--- src/rtl/miner_pkg.sv ---
// Shared types and widths for the miner result path.
package miner_pkg;

  localparam int unsigned NONCE_W    = 32;
  localparam int unsigned HASH_MSW_W = 32;

  typedef struct packed {
    logic [NONCE_W-1:0]    nonce;
    logic [HASH_MSW_W-1:0] hash_msw;
  } result_entry_t;

endpackage

--- src/rtl/result_fifo_mem.sv ---
// Result storage: register array with one synchronous write port and one async read port.
module result_fifo_mem
  import miner_pkg::*;
#(
  parameter int unsigned DEPTH  = 8,
  parameter int unsigned ADDR_W = $clog2(DEPTH)
) (
  input  logic              clk,
  input  logic              we,
  input  logic [ADDR_W-1:0] waddr,
  input  result_entry_t     wdata,
  input  logic [ADDR_W-1:0] raddr,
  output result_entry_t     rdata
);

  result_entry_t mem [DEPTH];

  always_ff @(posedge clk) begin
    if (we) begin
      mem[waddr] <= wdata;
    end
  end

  assign rdata = mem[raddr];

endmodule

--- src/rtl/found_nonce_fifo.sv ---
// Captures winning {nonce, hash MSW} per completed attempt and buffers them for the CSR side,
// alongside attempt and dropped-result counters.
module found_nonce_fifo
  import miner_pkg::*;
#(
  parameter int unsigned DEPTH  = 8,
  parameter int unsigned ADDR_W = $clog2(DEPTH),
  parameter int unsigned DROP_W = 16
) (
  input  logic                  clk,
  input  logic                  n_rst,
  input  logic                  clear,
  input  logic                  complete,
  input  logic                  found,
  input  logic [NONCE_W-1:0]    nonce,
  input  logic [HASH_MSW_W-1:0] hash_msw,
  input  logic                  pop,
  output logic                  rd_valid,
  output logic [NONCE_W-1:0]    rd_nonce,
  output logic [HASH_MSW_W-1:0] rd_hash,
  output logic [ADDR_W:0]       level,
  output logic                  full,
  output logic [31:0]           hash_cnt,
  output logic [DROP_W-1:0]     drop_cnt
);

  logic          complete_q;
  logic [ADDR_W:0] wr_ptr, rd_ptr;
  logic          ev, push, empty;
  logic          do_pop, do_push, do_drop;
  result_entry_t wdata, rdata;

  assign ev    = complete & ~complete_q;
  assign push  = ev & found;
  assign empty = (wr_ptr == rd_ptr);
  assign full  = (wr_ptr[ADDR_W] != rd_ptr[ADDR_W]) &&
                 (wr_ptr[ADDR_W-1:0] == rd_ptr[ADDR_W-1:0]);

  // A pop in the same cycle frees the slot, so a push into a full FIFO is still accepted.
  assign do_pop  = pop & ~empty & ~clear;
  assign do_push = push & (~full | do_pop) & ~clear;
  assign do_drop = push & full & ~do_pop & ~clear;

  assign rd_valid = ~empty;
  assign level    = wr_ptr - rd_ptr;
  assign rd_nonce = rdata.nonce;
  assign rd_hash  = rdata.hash_msw;

  assign wdata.nonce    = nonce;
  assign wdata.hash_msw = hash_msw;

  always_ff @(posedge clk or negedge n_rst) begin
    if (!n_rst) begin
      complete_q <= 1'b0;
      wr_ptr     <= '0;
      rd_ptr     <= '0;
      hash_cnt   <= '0;
      drop_cnt   <= '0;
    end else begin
      complete_q <= complete;
      if (clear) begin
        wr_ptr   <= '0;
        rd_ptr   <= '0;
        hash_cnt <= '0;
        drop_cnt <= '0;
      end else begin
        if (do_push) begin
          wr_ptr <= wr_ptr + 1'b1;
        end
        if (do_pop) begin
          rd_ptr <= rd_ptr + 1'b1;
        end
        if (ev) begin
          hash_cnt <= hash_cnt + 32'd1;
        end
        if (do_drop && (drop_cnt != {DROP_W{1'b1}})) begin
          drop_cnt <= drop_cnt + 1'b1;
        end
      end
    end
  end

  result_fifo_mem #(
    .DEPTH  (DEPTH),
    .ADDR_W (ADDR_W)
  ) u_mem (
    .clk   (clk),
    .we    (do_push),
    .waddr (wr_ptr[ADDR_W-1:0]),
    .wdata (wdata),
    .raddr (rd_ptr[ADDR_W-1:0]),
    .rdata (rdata)
  );

endmodule
--- config.mk ---
export PLATFORM = asap7
export DESIGN_NAME = found_nonce_fifo
export DESIGN_NICKNAME = d
export VERILOG_FILES = /design/src/rtl/miner_pkg.sv /design/src/rtl/result_fifo_mem.sv /design/src/rtl/found_nonce_fifo.sv
export SDC_FILE = /design/constraint.sdc
export NUM_CORES = 1
export LEC_CHECK = 0
export BUFFER_PORTS_ARGS = -buffer_cell BUFx2_ASAP7_75t_R
export CORE_UTILIZATION = 25
export CORNER = TC
export CTS_BUF_LIST = BUFx16f_ASAP7_75t_R
export DETAILED_ROUTE_END_ITERATION = 8
export GPL_TIMING_DRIVEN = 1
export PLACE_DENSITY = 0.48
export SETUP_SLACK_MARGIN = 30.0
export SLEW_MARGIN = 20
export SYNTH_ARGS = -nofsm -noshare
export SYNTH_HDL_FRONTEND = slang
export SYNTH_SLANG_ARGS = --single-unit
--- constraint.sdc ---
# times in ps, capacitances in fF
create_clock -name clk -period 310 [get_ports clk]
set_input_delay 31 -clock clk [delete_from_list [all_inputs] [get_ports clk]]
set_output_delay 31 -clock clk [all_outputs]
set_load 1 [all_outputs]
# After elaboration in Yosys (flattened, before gate mapping)
# Memories as Yosys holds them, arrays and structs flattened.
# Index checks and enable logic that the tools add are counted.
# Widths: inputs -> output; s select.
[totals]
ff_bits = 57
ram_bits = 512
input_bits = 70
output_inout_bits = 118
n_memories = 1
[memory_table]
columns = ["name", "depth", "width", "read_ports", "rd_ports_with_merged_regs", "wr", "line_no", "source"]
rows = [
  ["u_mem.mem", 8, 64, 1, 0, 1, "result_fifo_mem.sv:16", "result_entry_t mem [DEPTH];"],
]
[op_classes]
n_addsub = 5
eq_ne = 4
muxes = 10
bitwise = 15
n_reduce_logical = 6
[op_table]
columns = ["operator", "n"]
rows = [
  ["$mux 32", 2],
  ["$add 32x1->32 const B", 1],
  ["$mux 16", 2],
  ["$add 16x1->16 const B", 1],
  ["$mux 4", 4],
  ["$ne 16x16->1 const B", 1],
  ["$and 1x1->1", 9],
  ["$add 4x1->4 const B", 2],
  ["$reduce_bool 2->1", 4],
  ["$not 1->1", 5],
  ["$eq 4x4->1", 1],
  ["$sub 4x4->4", 1],
  ["$eq 3x3->1", 1],
  ["$logic_and 1x1->1", 2],
  ["$mux 1", 2],
  ["$ne 1x1->1", 1],
  ["$or 1x1->1", 1],
]

# Depth between registers and ports, before layout
# Gate-level depths: netlist of run 1.
[logic_depth]
depth_word = 10
ltp_mapped = 10
depth_no_buf = 7

# Modules after synthesis
# From an unflattened synthesis of run 1, not the netlist that was laid out.
[unflattened]
cells_unflattened = 2952
hier_area_um2 = 380.101
[modules_own_cells]
columns = ["mod", "n_inst", "cells_each", "area_each_um2", "seq_area_each_um2"]
rows = [
  ["result_fifo_mem", 1, 2579, 329.362, 149.299],
  ["found_nonce_fifo", 1, 373, 50.738, 21.608],
]

# Worst setup path after synthesis of run 1
# OpenSTA, ideal clock, no wires.
[synth_path]
kind = "register to register"
start = "register wr_ptr[1]"
end = "memory u_mem.mem[0][50] in the netlist's numbering"
arrival_ps = 315.8
slack_ps = -23.2
path_stages_with_launch = 10
path_buffers = 4
synth_period_minus_slack_ps = 333.2
cell_sequence = "DFFASRHQNx1 BUFx3 XOR2x2 OR5x1 BUFx6f AND5x2 BUFx6f BUFx6f NAND2x1 OA21x2"
[synth_between]
elab_chain_cells = 9
word_cells_on_any_way = 12
classes_between = "eq/ne: 2; mux: 2; bitwise: 7; reduce/logical: 1"
[synth_rtl]
columns = ["item", "line_no", "source"]
rows = [
  ["start, declared", "found_nonce_fifo.sv:28", "logic [ADDR_W:0] wr_ptr, rd_ptr;"],
  ["start signal, assigned", "found_nonce_fifo.sv:68", "wr_ptr <= wr_ptr + 1'b1;"],
  ["$eq 4x4->1", "found_nonce_fifo.sv:35", "assign empty = (wr_ptr == rd_ptr);"],
  ["$not 1->1", "found_nonce_fifo.sv:40", "assign do_pop = pop & ~empty & ~clear;"],
  ["$and 1x1->1 (2 in series)", "found_nonce_fifo.sv:40", ""],
  ["$or 1x1->1", "found_nonce_fifo.sv:41", "assign do_push = push & (~full | do_pop) & ~clear;"],
  ["$and 1x1->1 (2 in series)", "found_nonce_fifo.sv:41", ""],
  ["$mux 1", "result_fifo_mem.sv:19", "if (we) begin"],
  ["$mux 1 (not written as such)", "result_fifo_mem.sv:20", "mem[waddr] <= wdata;"],
  ["end, declared", "result_fifo_mem.sv:16", ""],
]
# Several ways; a longest one is shown, not always the timed one.

# Worst setup path in the final report of run 1
[layout_path]
start = "register rd_ptr[0]"
end = "output rd_nonce[5]"
[layout_between]
elab_chain_cells = 1
[layout_rtl]
columns = ["item", "line_no", "source"]
rows = [
  ["start, declared", "found_nonce_fifo.sv:28", ""],
  ["start signal, assigned", "found_nonce_fifo.sv:71", "rd_ptr <= rd_ptr + 1'b1;"],
  ["$mem_v2 8x64", "--", ""],
  ["end, declared", "found_nonce_fifo.sv:19", "output logic [NONCE_W-1:0] rd_nonce,"],
]
# No other way between the ends.

==> results of run 1 <==
-- registers in the layout, summed over array words and instances, names as in the netlist --
register and flops:
drop_cnt 16, rd_ptr 4, complete_q 1, u_mem.mem 512, wr_ptr 4, hash_cnt 32
-- cell type report --
type	count	area share, %
Timing Repair inverter	1	0.0238
Clock buffer	37	2.42
Multi-Input combinational cell	1951	39.9
Sequential cell	569	34.8
Clock inverter	30	0.570
Tie cell	57	0.508
Tap cell	366	2.17
Inverter	255	2.34
Timing Repair Buffer	734	17.2
-- kinds of logic after synthesis --
kind of cell | synth area share, %
AND/OR/NAND/NOR | 22.5
buffers and inverters | 7.99
other | 0.0112
AO/OA/AOI/OAI | 24.5
XOR/XNOR | 1.19
flip-flops | 43.7
adder cells (fa/ha/maj) | 0.104
-- timing repair --
| item | 4_1_cts | 5_1_grt |
|---|---|---|
| resized for setup | 157 | 253 |
| setup buffers | 14 | 43 |
| setup endpoints to repair | 618 | 627 |
| pin swaps | 33 | 84 |
| endpoints found under the hold margin | 535 | 0 |
| hold buffers | 201 | 0 |
| gates cloned | 21 | 42 |
-- layout by cell type, fill, tap and decap left out, types with 10 or more instances in the layout --
| cell | synthesis | layout |
|---|---|---|
| DFFHQNx1 | 512 | 512 |
| NAND2x1 | 403 | 379 |
| BUFx2 | 149 | 339 |
| OA21x2 | 260 | 260 |
| INVx1 | 252 | 255 |
| AO21x1 | 230 | 230 |
| OA211x2 | 195 | 195 |
| NOR2x1 | 263 | 170 |
| BUFx3 | 52 | 168 |
| AO21x2 | 167 | 167 |
| BUFx12f | 0 | 96 |
| AND3x1 | 93 | 93 |
| NOR2x2 | 0 | 93 |
| BUFx6f | 24 | 93 |
| OR3x1 | 81 | 81 |
| OAI21x1 | 71 | 71 |
| OR2x2 | 70 | 70 |
| DFFASRHQNx1 | 57 | 57 |
| TIEHIx1 | 1 | 57 |
| BUFx16f | 0 | 42 |
| AND2x2 | 28 | 28 |
| OR4x1 | 27 | 27 |
| XNOR2x2 | 25 | 25 |
| NAND2x2 | 0 | 24 |
| BUFx4f | 8 | 20 |
| INVx2 | 2 | 12 |
| INVx3 | 1 | 10 |
-- worst max-delay path: stages, from the launching register on --
cell	delay, ps
DFFASRHQNx1	64
BUFx3	30
BUFx12f	23
BUFx12f	24
BUFx12f	24
NAND2x1	10
OA211x2	36
OR3x1	29
OA21x2	19
BUFx2	20
-- Yosys cell counts (all sizes together) --
master | n | area [µm²]
OR5 | 8 | 0.933
XNOR2 | 26 | 4.18
TIEHI | 1 | 0.0437
OR4 | 27 | 2.76
NAND2 | 403 | 35.3
OR2 | 70 | 6.12
OA21 | 260 | 26.5
FA | 2 | 0.408
DFFHQN | 512 | 149
AOI21 | 9 | 1.05
AND4 | 4 | 0.408
AO21 | 397 | 37.2
AND5 | 5 | 1.11
NAND3 | 5 | 0.802
OR3 | 81 | 7.09
XOR2 | 3 | 0.481
NOR2 | 263 | 23.0
AND2 | 28 | 2.45
DFFASRHQN | 57 | 21.6
BUF | 235 | 20.1
AND3 | 93 | 8.14
OA211 | 195 | 22.7
OAI21 | 71 | 8.28
NOR3 | 1 | 0.160
INV | 255 | 11.2
-- power by group through the flow --
stage	Sequential [W]	Clock, W	Combinational, W
detailed placement	0.00245	0	0.000976
global route	0.00239	0.00181	0.00123
CTS	0.00239	0.00175	0.00110
floorplan	0.00244	0	0.000726
finish	0.00239	0.00171	0.00117
global placement	0.00245	0	0.000976
-- worst min-delay path by stage --
stage	endpoint	startpoint
floorplan	complete_q$_DFF_PN0_	n_rst
global placement	complete_q$_DFF_PN0_	complete
detailed placement	complete_q$_DFF_PN0_	complete
CTS	hash_cnt[3]$_DFFE_PN0P_	n_rst
global route	hash_cnt[3]$_DFFE_PN0P_	n_rst
finish	hash_cnt[3]$_DFFE_PN0P_	n_rst
-- stage by stage --
stage | area (µm²) | total power [W] | setup slack (ps) | std cells | utilization [%]
after floorplan | 400 | 0.00317 | -6.17 | 3067 | -
after global placement | 428 | 0.00343 | -29.5 | 3612 | 27.5
after detailed placement | 428 | 0.00343 | -30.3 | 3612 | 27.5
after CTS | 469 | 0.00523 | -98.5 | 3915 | 30.1
after global routing | 491 | 0.00543 | -111 | 4000 | 31.5
final | 491 | 0.00527 | -96.5 | 4000 | 31.5
-- routing by layer --
metal  vias up  part of all wire [%]  wire length (µm)
M1       11102                     -                 -
M2       16104                    44              4820
M3        1029                    48              5230
M4         165                   5.5               595
M5           2                   2.1               229
M6           0                     0                 0
M7           -                     0                 0
==> flow_summary.ini, run 1 <==
[status]
status = finished with violations
violations = setup timing

[pwr]
p_leak_nw = 573
power_frac_seq_pct = 45.4
p_sw_w = 0.00140
p_int_w = 0.00387
swShare_pct = 26.6
p_comb_share_pct = 22.1
ir_worst_vdd_uv = 4240
clockPowerShare_pct = 32.5
powerDensity_mw_per_mm2 = 10700

[timing]
hold_viol = 0
hold_slack_ps = 10.3
min_period_ps = 406
relSlewSlack_pct = 36.4
setup_viol = 601
drv_slew = 0
setup_ws_ps = -96.5
fin_skew_ps = 8.38
rsz0062_at_grt = true
worst_pin_slew_ps = 204
tns_ps = -26144
fmax_mhz = 2460
post-route-period-util_pct = 131

[layout]
diodes = 0
seq_area_um2 = 171
fillers = 7122
drive_gt1_share_pct = 46.0
synthToLayoutAreaGrowth_pct = 25.4
multi_input_area_um2 = 196
final_nets = 3678

[critical_path]
reg2reg_slack_ps = -59
crit_start = rd_ptr[0]$_DFFE_PN0P_
crit_end = rd_nonce[5]
worstPathMaxFanout = 12
worst_r2r_path_depth = 12
required_ps = 279
cp.arrival_ps = 375
critPathKind = flop to output pin
r2r_end = u_mem.mem[3][0]$_DFFE_PP_
cp-start-kind = flop
end_kind = output pin
worst_r2r_startpoint = rd_ptr[0]$_DFFE_PN0P_

[drt]
vias = 28402
remaining_drc_errors = 0
antenna_left = 0
routedWlPerCell_um = 2.72
drt_iter0_drc = 511
routed_wl_um = 10900
routed_via_density = 7.10
drt_pass1_iterations = 3

[global_route]
grt_pass1_vias = 24955
grt_max_degree = 62
grt_util_m3_pct = 13.9
track_usage_pct = 6.97
grt-ovfl-total = 0
gr-max-usage-layer = M2
grt_pass1_wl_um = 15000
gr-usage-m4_pct = 1.25
use_m2_pct = 17.6

[die]
num_rows = 146
fp.dieW_um = 41.6
start_util_pct = 25.1
die_area_mm2 = 0.00173
core_area_mm2 = 0.00156
fp.dieH_um = 41.6
ios = 188

[placed_design]
dpl.hpwl_um = 6390
portBuffers = 187
gp_congestion = 0.536

[clock_tree]
clock-sinks = 569
ctsRootBufferMaster = BUFx16f
clk-insertion-delay-late_ps = 81
h-tree-depth = 2
cts_tree = done
cts_made_buffers = 37
clk_pin_slew_ps = 17
cts_buffer_depth = 3

[logic_synthesis]
synth_seq_area_share_pct = 43.7
synth_cell_type_count = 35
yosys_warnings = 1
avgSynthCellArea_um2 = 0.130
netlist_area_um2 = 391
synthCells = 3011
ys_seq_elements = 569

[worst_hold_path]
hp-class = input port to asynchronous set/reset pin

[flow_run]
maxCapViolCount = 0
No activity file was read; power rests on OpenSTA's default activity.
==> run 2, diff against run 1 <==
--- a/config.mk
+++ b/config.mk
@@ -12,6 +12,7 @@
 export DETAILED_ROUTE_END_ITERATION = 8
 export GPL_TIMING_DRIVEN = 1
 export PLACE_DENSITY = 0.48
+export RECOVER_POWER = 100
 export SETUP_SLACK_MARGIN = 30.0
 export SLEW_MARGIN = 20
 export SYNTH_ARGS = -nofsm -noshare
==> run 2 against run 1 <==
  * The flow still finishes with violations (setup timing)
  * Clock-buffer cell count stayed put
  * Clock skew is 0.42 ps higher
  * Clock power hardly changed
  * Worst hold slack better by 6.6 ps
  * Largest cell class unchanged
==> flow_summary.ini, run 2 (synthesized netlist as in run 1, its figures left out) <==
[worst_hold_path]
hp-class = input port to flop

[die]
fp.dieH_um = 41.6
die_area_mm2 = 0.00173
ios = 188
start_util_pct = 25.1
fp.dieW_um = 41.6
core_area_mm2 = 0.00156
num_rows = 146

[clock_tree]
h-tree-depth = 2
cts_buffer_depth = 3
clk_pin_slew_ps = 15
ctsRootBufferMaster = BUFx16f
clock-sinks = 569
cts_tree = done
clk-insertion-delay-late_ps = 82
cts_made_buffers = 37

[timing]
fin_skew_ps = 8.79
rsz0062_at_grt = true
hold_viol = 0
drv_slew = 0
fmax_mhz = 2460
min_period_ps = 406
setup_ws_ps = -96.4
relSlewSlack_pct = 36.4
worst_pin_slew_ps = 204
setup_viol = 600
post-route-period-util_pct = 131

[drt]
wirelength_m2_um = 4820
drt_pass1_iterations = 4
antenna_left = 0
remaining_drc_errors = 0
routedWlPerCell_um = 2.72
drt_iter0_drc = 495
dr_wl_m3_um = 5240
routed_wl_um = 10900
vias = 28456
wl_m4_um = 596
routed_via_density = 7.11

[layout]
synthToLayoutAreaGrowth_pct = 25.3
diodes = 0
final_cell_mix = DFFHQNx1, NAND2x1, BUFx2, OA21x2, INVx1
final_common_cell = DFFHQNx1
drive_gt1_share_pct = 46.0
multi_input_area_um2 = 196
largest_register_ffs = 512
top_register = u_mem.mem
largestRegisters = u_mem.mem: 512 flops, hash_cnt: 32 flops, drop_cnt: 16 flops
fillers = 7122
seq_area_um2 = 171
final_nets = 3678

[critical_path]
critPathKind = flop to output pin
cpMostUsedCell = BUFx12f
end_kind = output pin
cp_cell_sequence = BUFx3 > BUFx12f > BUFx12f > BUFx12f > NAND2x1 > OA211x2 > OR3x1 > OA21x2 > BUFx2
cp-start-kind = flop
worstPathMaxFanout = 12
crit_buf_inv = 5
cpLargestDelayFamily = buffers and inverters
max_stage_delay_ps = 64
cp_slowest_cell = DFFASRHQNx1
required_ps = 279
cp.arrival_ps = 375

[flow_run]
maxCapViolCount = 0

[placed_design]
portBuffers = 187
place_ws_ps = -30.3
gp_congestion = 0.536
dpl.hpwl_um = 6390

[status]
violations = setup timing
status = finished with violations

[pwr]
p_total_w = 0.00527
powerDensity_mw_per_mm2 = 10800
p_leak_nw = 571
ir_worst_vdd_uv = 4230

[global_route]
grt_pass1_wl_um = 15000
grt_pass1_vias = 24955
grt_max_degree = 62
track_usage_pct = 6.97
grt-ovfl-total = 0
run 2: cell count changes in the layout (fill, tap and decap cells not counted):
cell | before | now
BUFx3 | 168 | 137
BUFx2 | 339 | 371
BUFx6f | 93 | 92
run 2: cell type report:
| cell class | instances | area share, % |
|---|---|---|
| Timing Repair inverter | 1 | 0.0238 |
| Inverter | 255 | 2.34 |
| Multi-Input combinational cell | 1951 | 40.0 |
| Tap cell | 366 | 2.18 |
| Tie cell | 57 | 0.509 |
| Sequential cell | 569 | 34.9 |
| Clock inverter | 30 | 0.571 |
| Clock buffer | 37 | 2.42 |
| Timing Repair Buffer | 734 | 17.1 |
run 2: worst paths after layout:
path	slack [ps]	start	to	cells past startpoint
min in group asynchronous	19	n_rst	drop_cnt[1]$_DFFE_PN0P_	5
max	-96	rd_ptr[0]$_DFFE_PN0P_	rd_nonce[5]	9
max reg2reg	-59	rd_ptr[0]$_DFFE_PN0P_	u_mem.mem[3][0]$_DFFE_PP_	12
min	17	nonce[10]	u_mem.mem[3][42]$_DFFE_PP_	4
max in group asynchronous	205	n_rst	rd_ptr[2]$_DFFE_PN0P_	5
min reg2reg	62	drop_cnt[15]$_DFFE_PN0P_	drop_cnt[15]$_DFFE_PN0P_	1
run 2: metrics by stage:
step / cell area, µm² / setup TNS (ps) / hold WS, ps / std cells / utilization [%]
floorplan: 400 / -1842 / 9.84 / 3067 / -
global route: 490 / -32314 / 10.6 / 4000 / 31.5
global placement: 428 / -2069 / 39.6 / 3612 / 27.5
CTS: 469 / -15681 / 1.72 / 3915 / 30.1
finish: 490 / -26148 / 17.0 / 4000 / 31.5
detailed placement: 428 / -2584 / 39.8 / 3612 / 27.5
run 2: report_power, final:
group	total [W]	internal (W)	switching, W
Sequential	0.00239	0.00230	0.0000959
Combinational	0.00117	0.000712	0.000454
Clock	0.00171	0.000858	0.000854
run 2: worst register-to-register path: stages (launching register included):
cell and delay (ps):
DFFASRHQNx1 64, BUFx3 24, BUFx6f 15, XNOR2x1 23, INVx3 10, OR5x1 52
BUFx3 29, AND4x2 26, BUFx3 24, BUFx6f 22, BUFx6f 28, NOR2x1 21
AO21x1 17
run 2: per-layer routing:
metal	GRT usage (%)	vias up
M7	0	-
M6	0	0
M5	1.21	2
M4	1.25	165
M3	13.9	1015
M2	17.6	16172
M1	-	11102
run 2: timing repair:
action,in CTS,in global routing
gates cloned,21,42
gates resized for setup,157,253
pin swaps,33,84
setup endpoints to repair,618,627
endpoints found under the hold margin,535,0
hold buffers,201,0
setup buffers,14,43
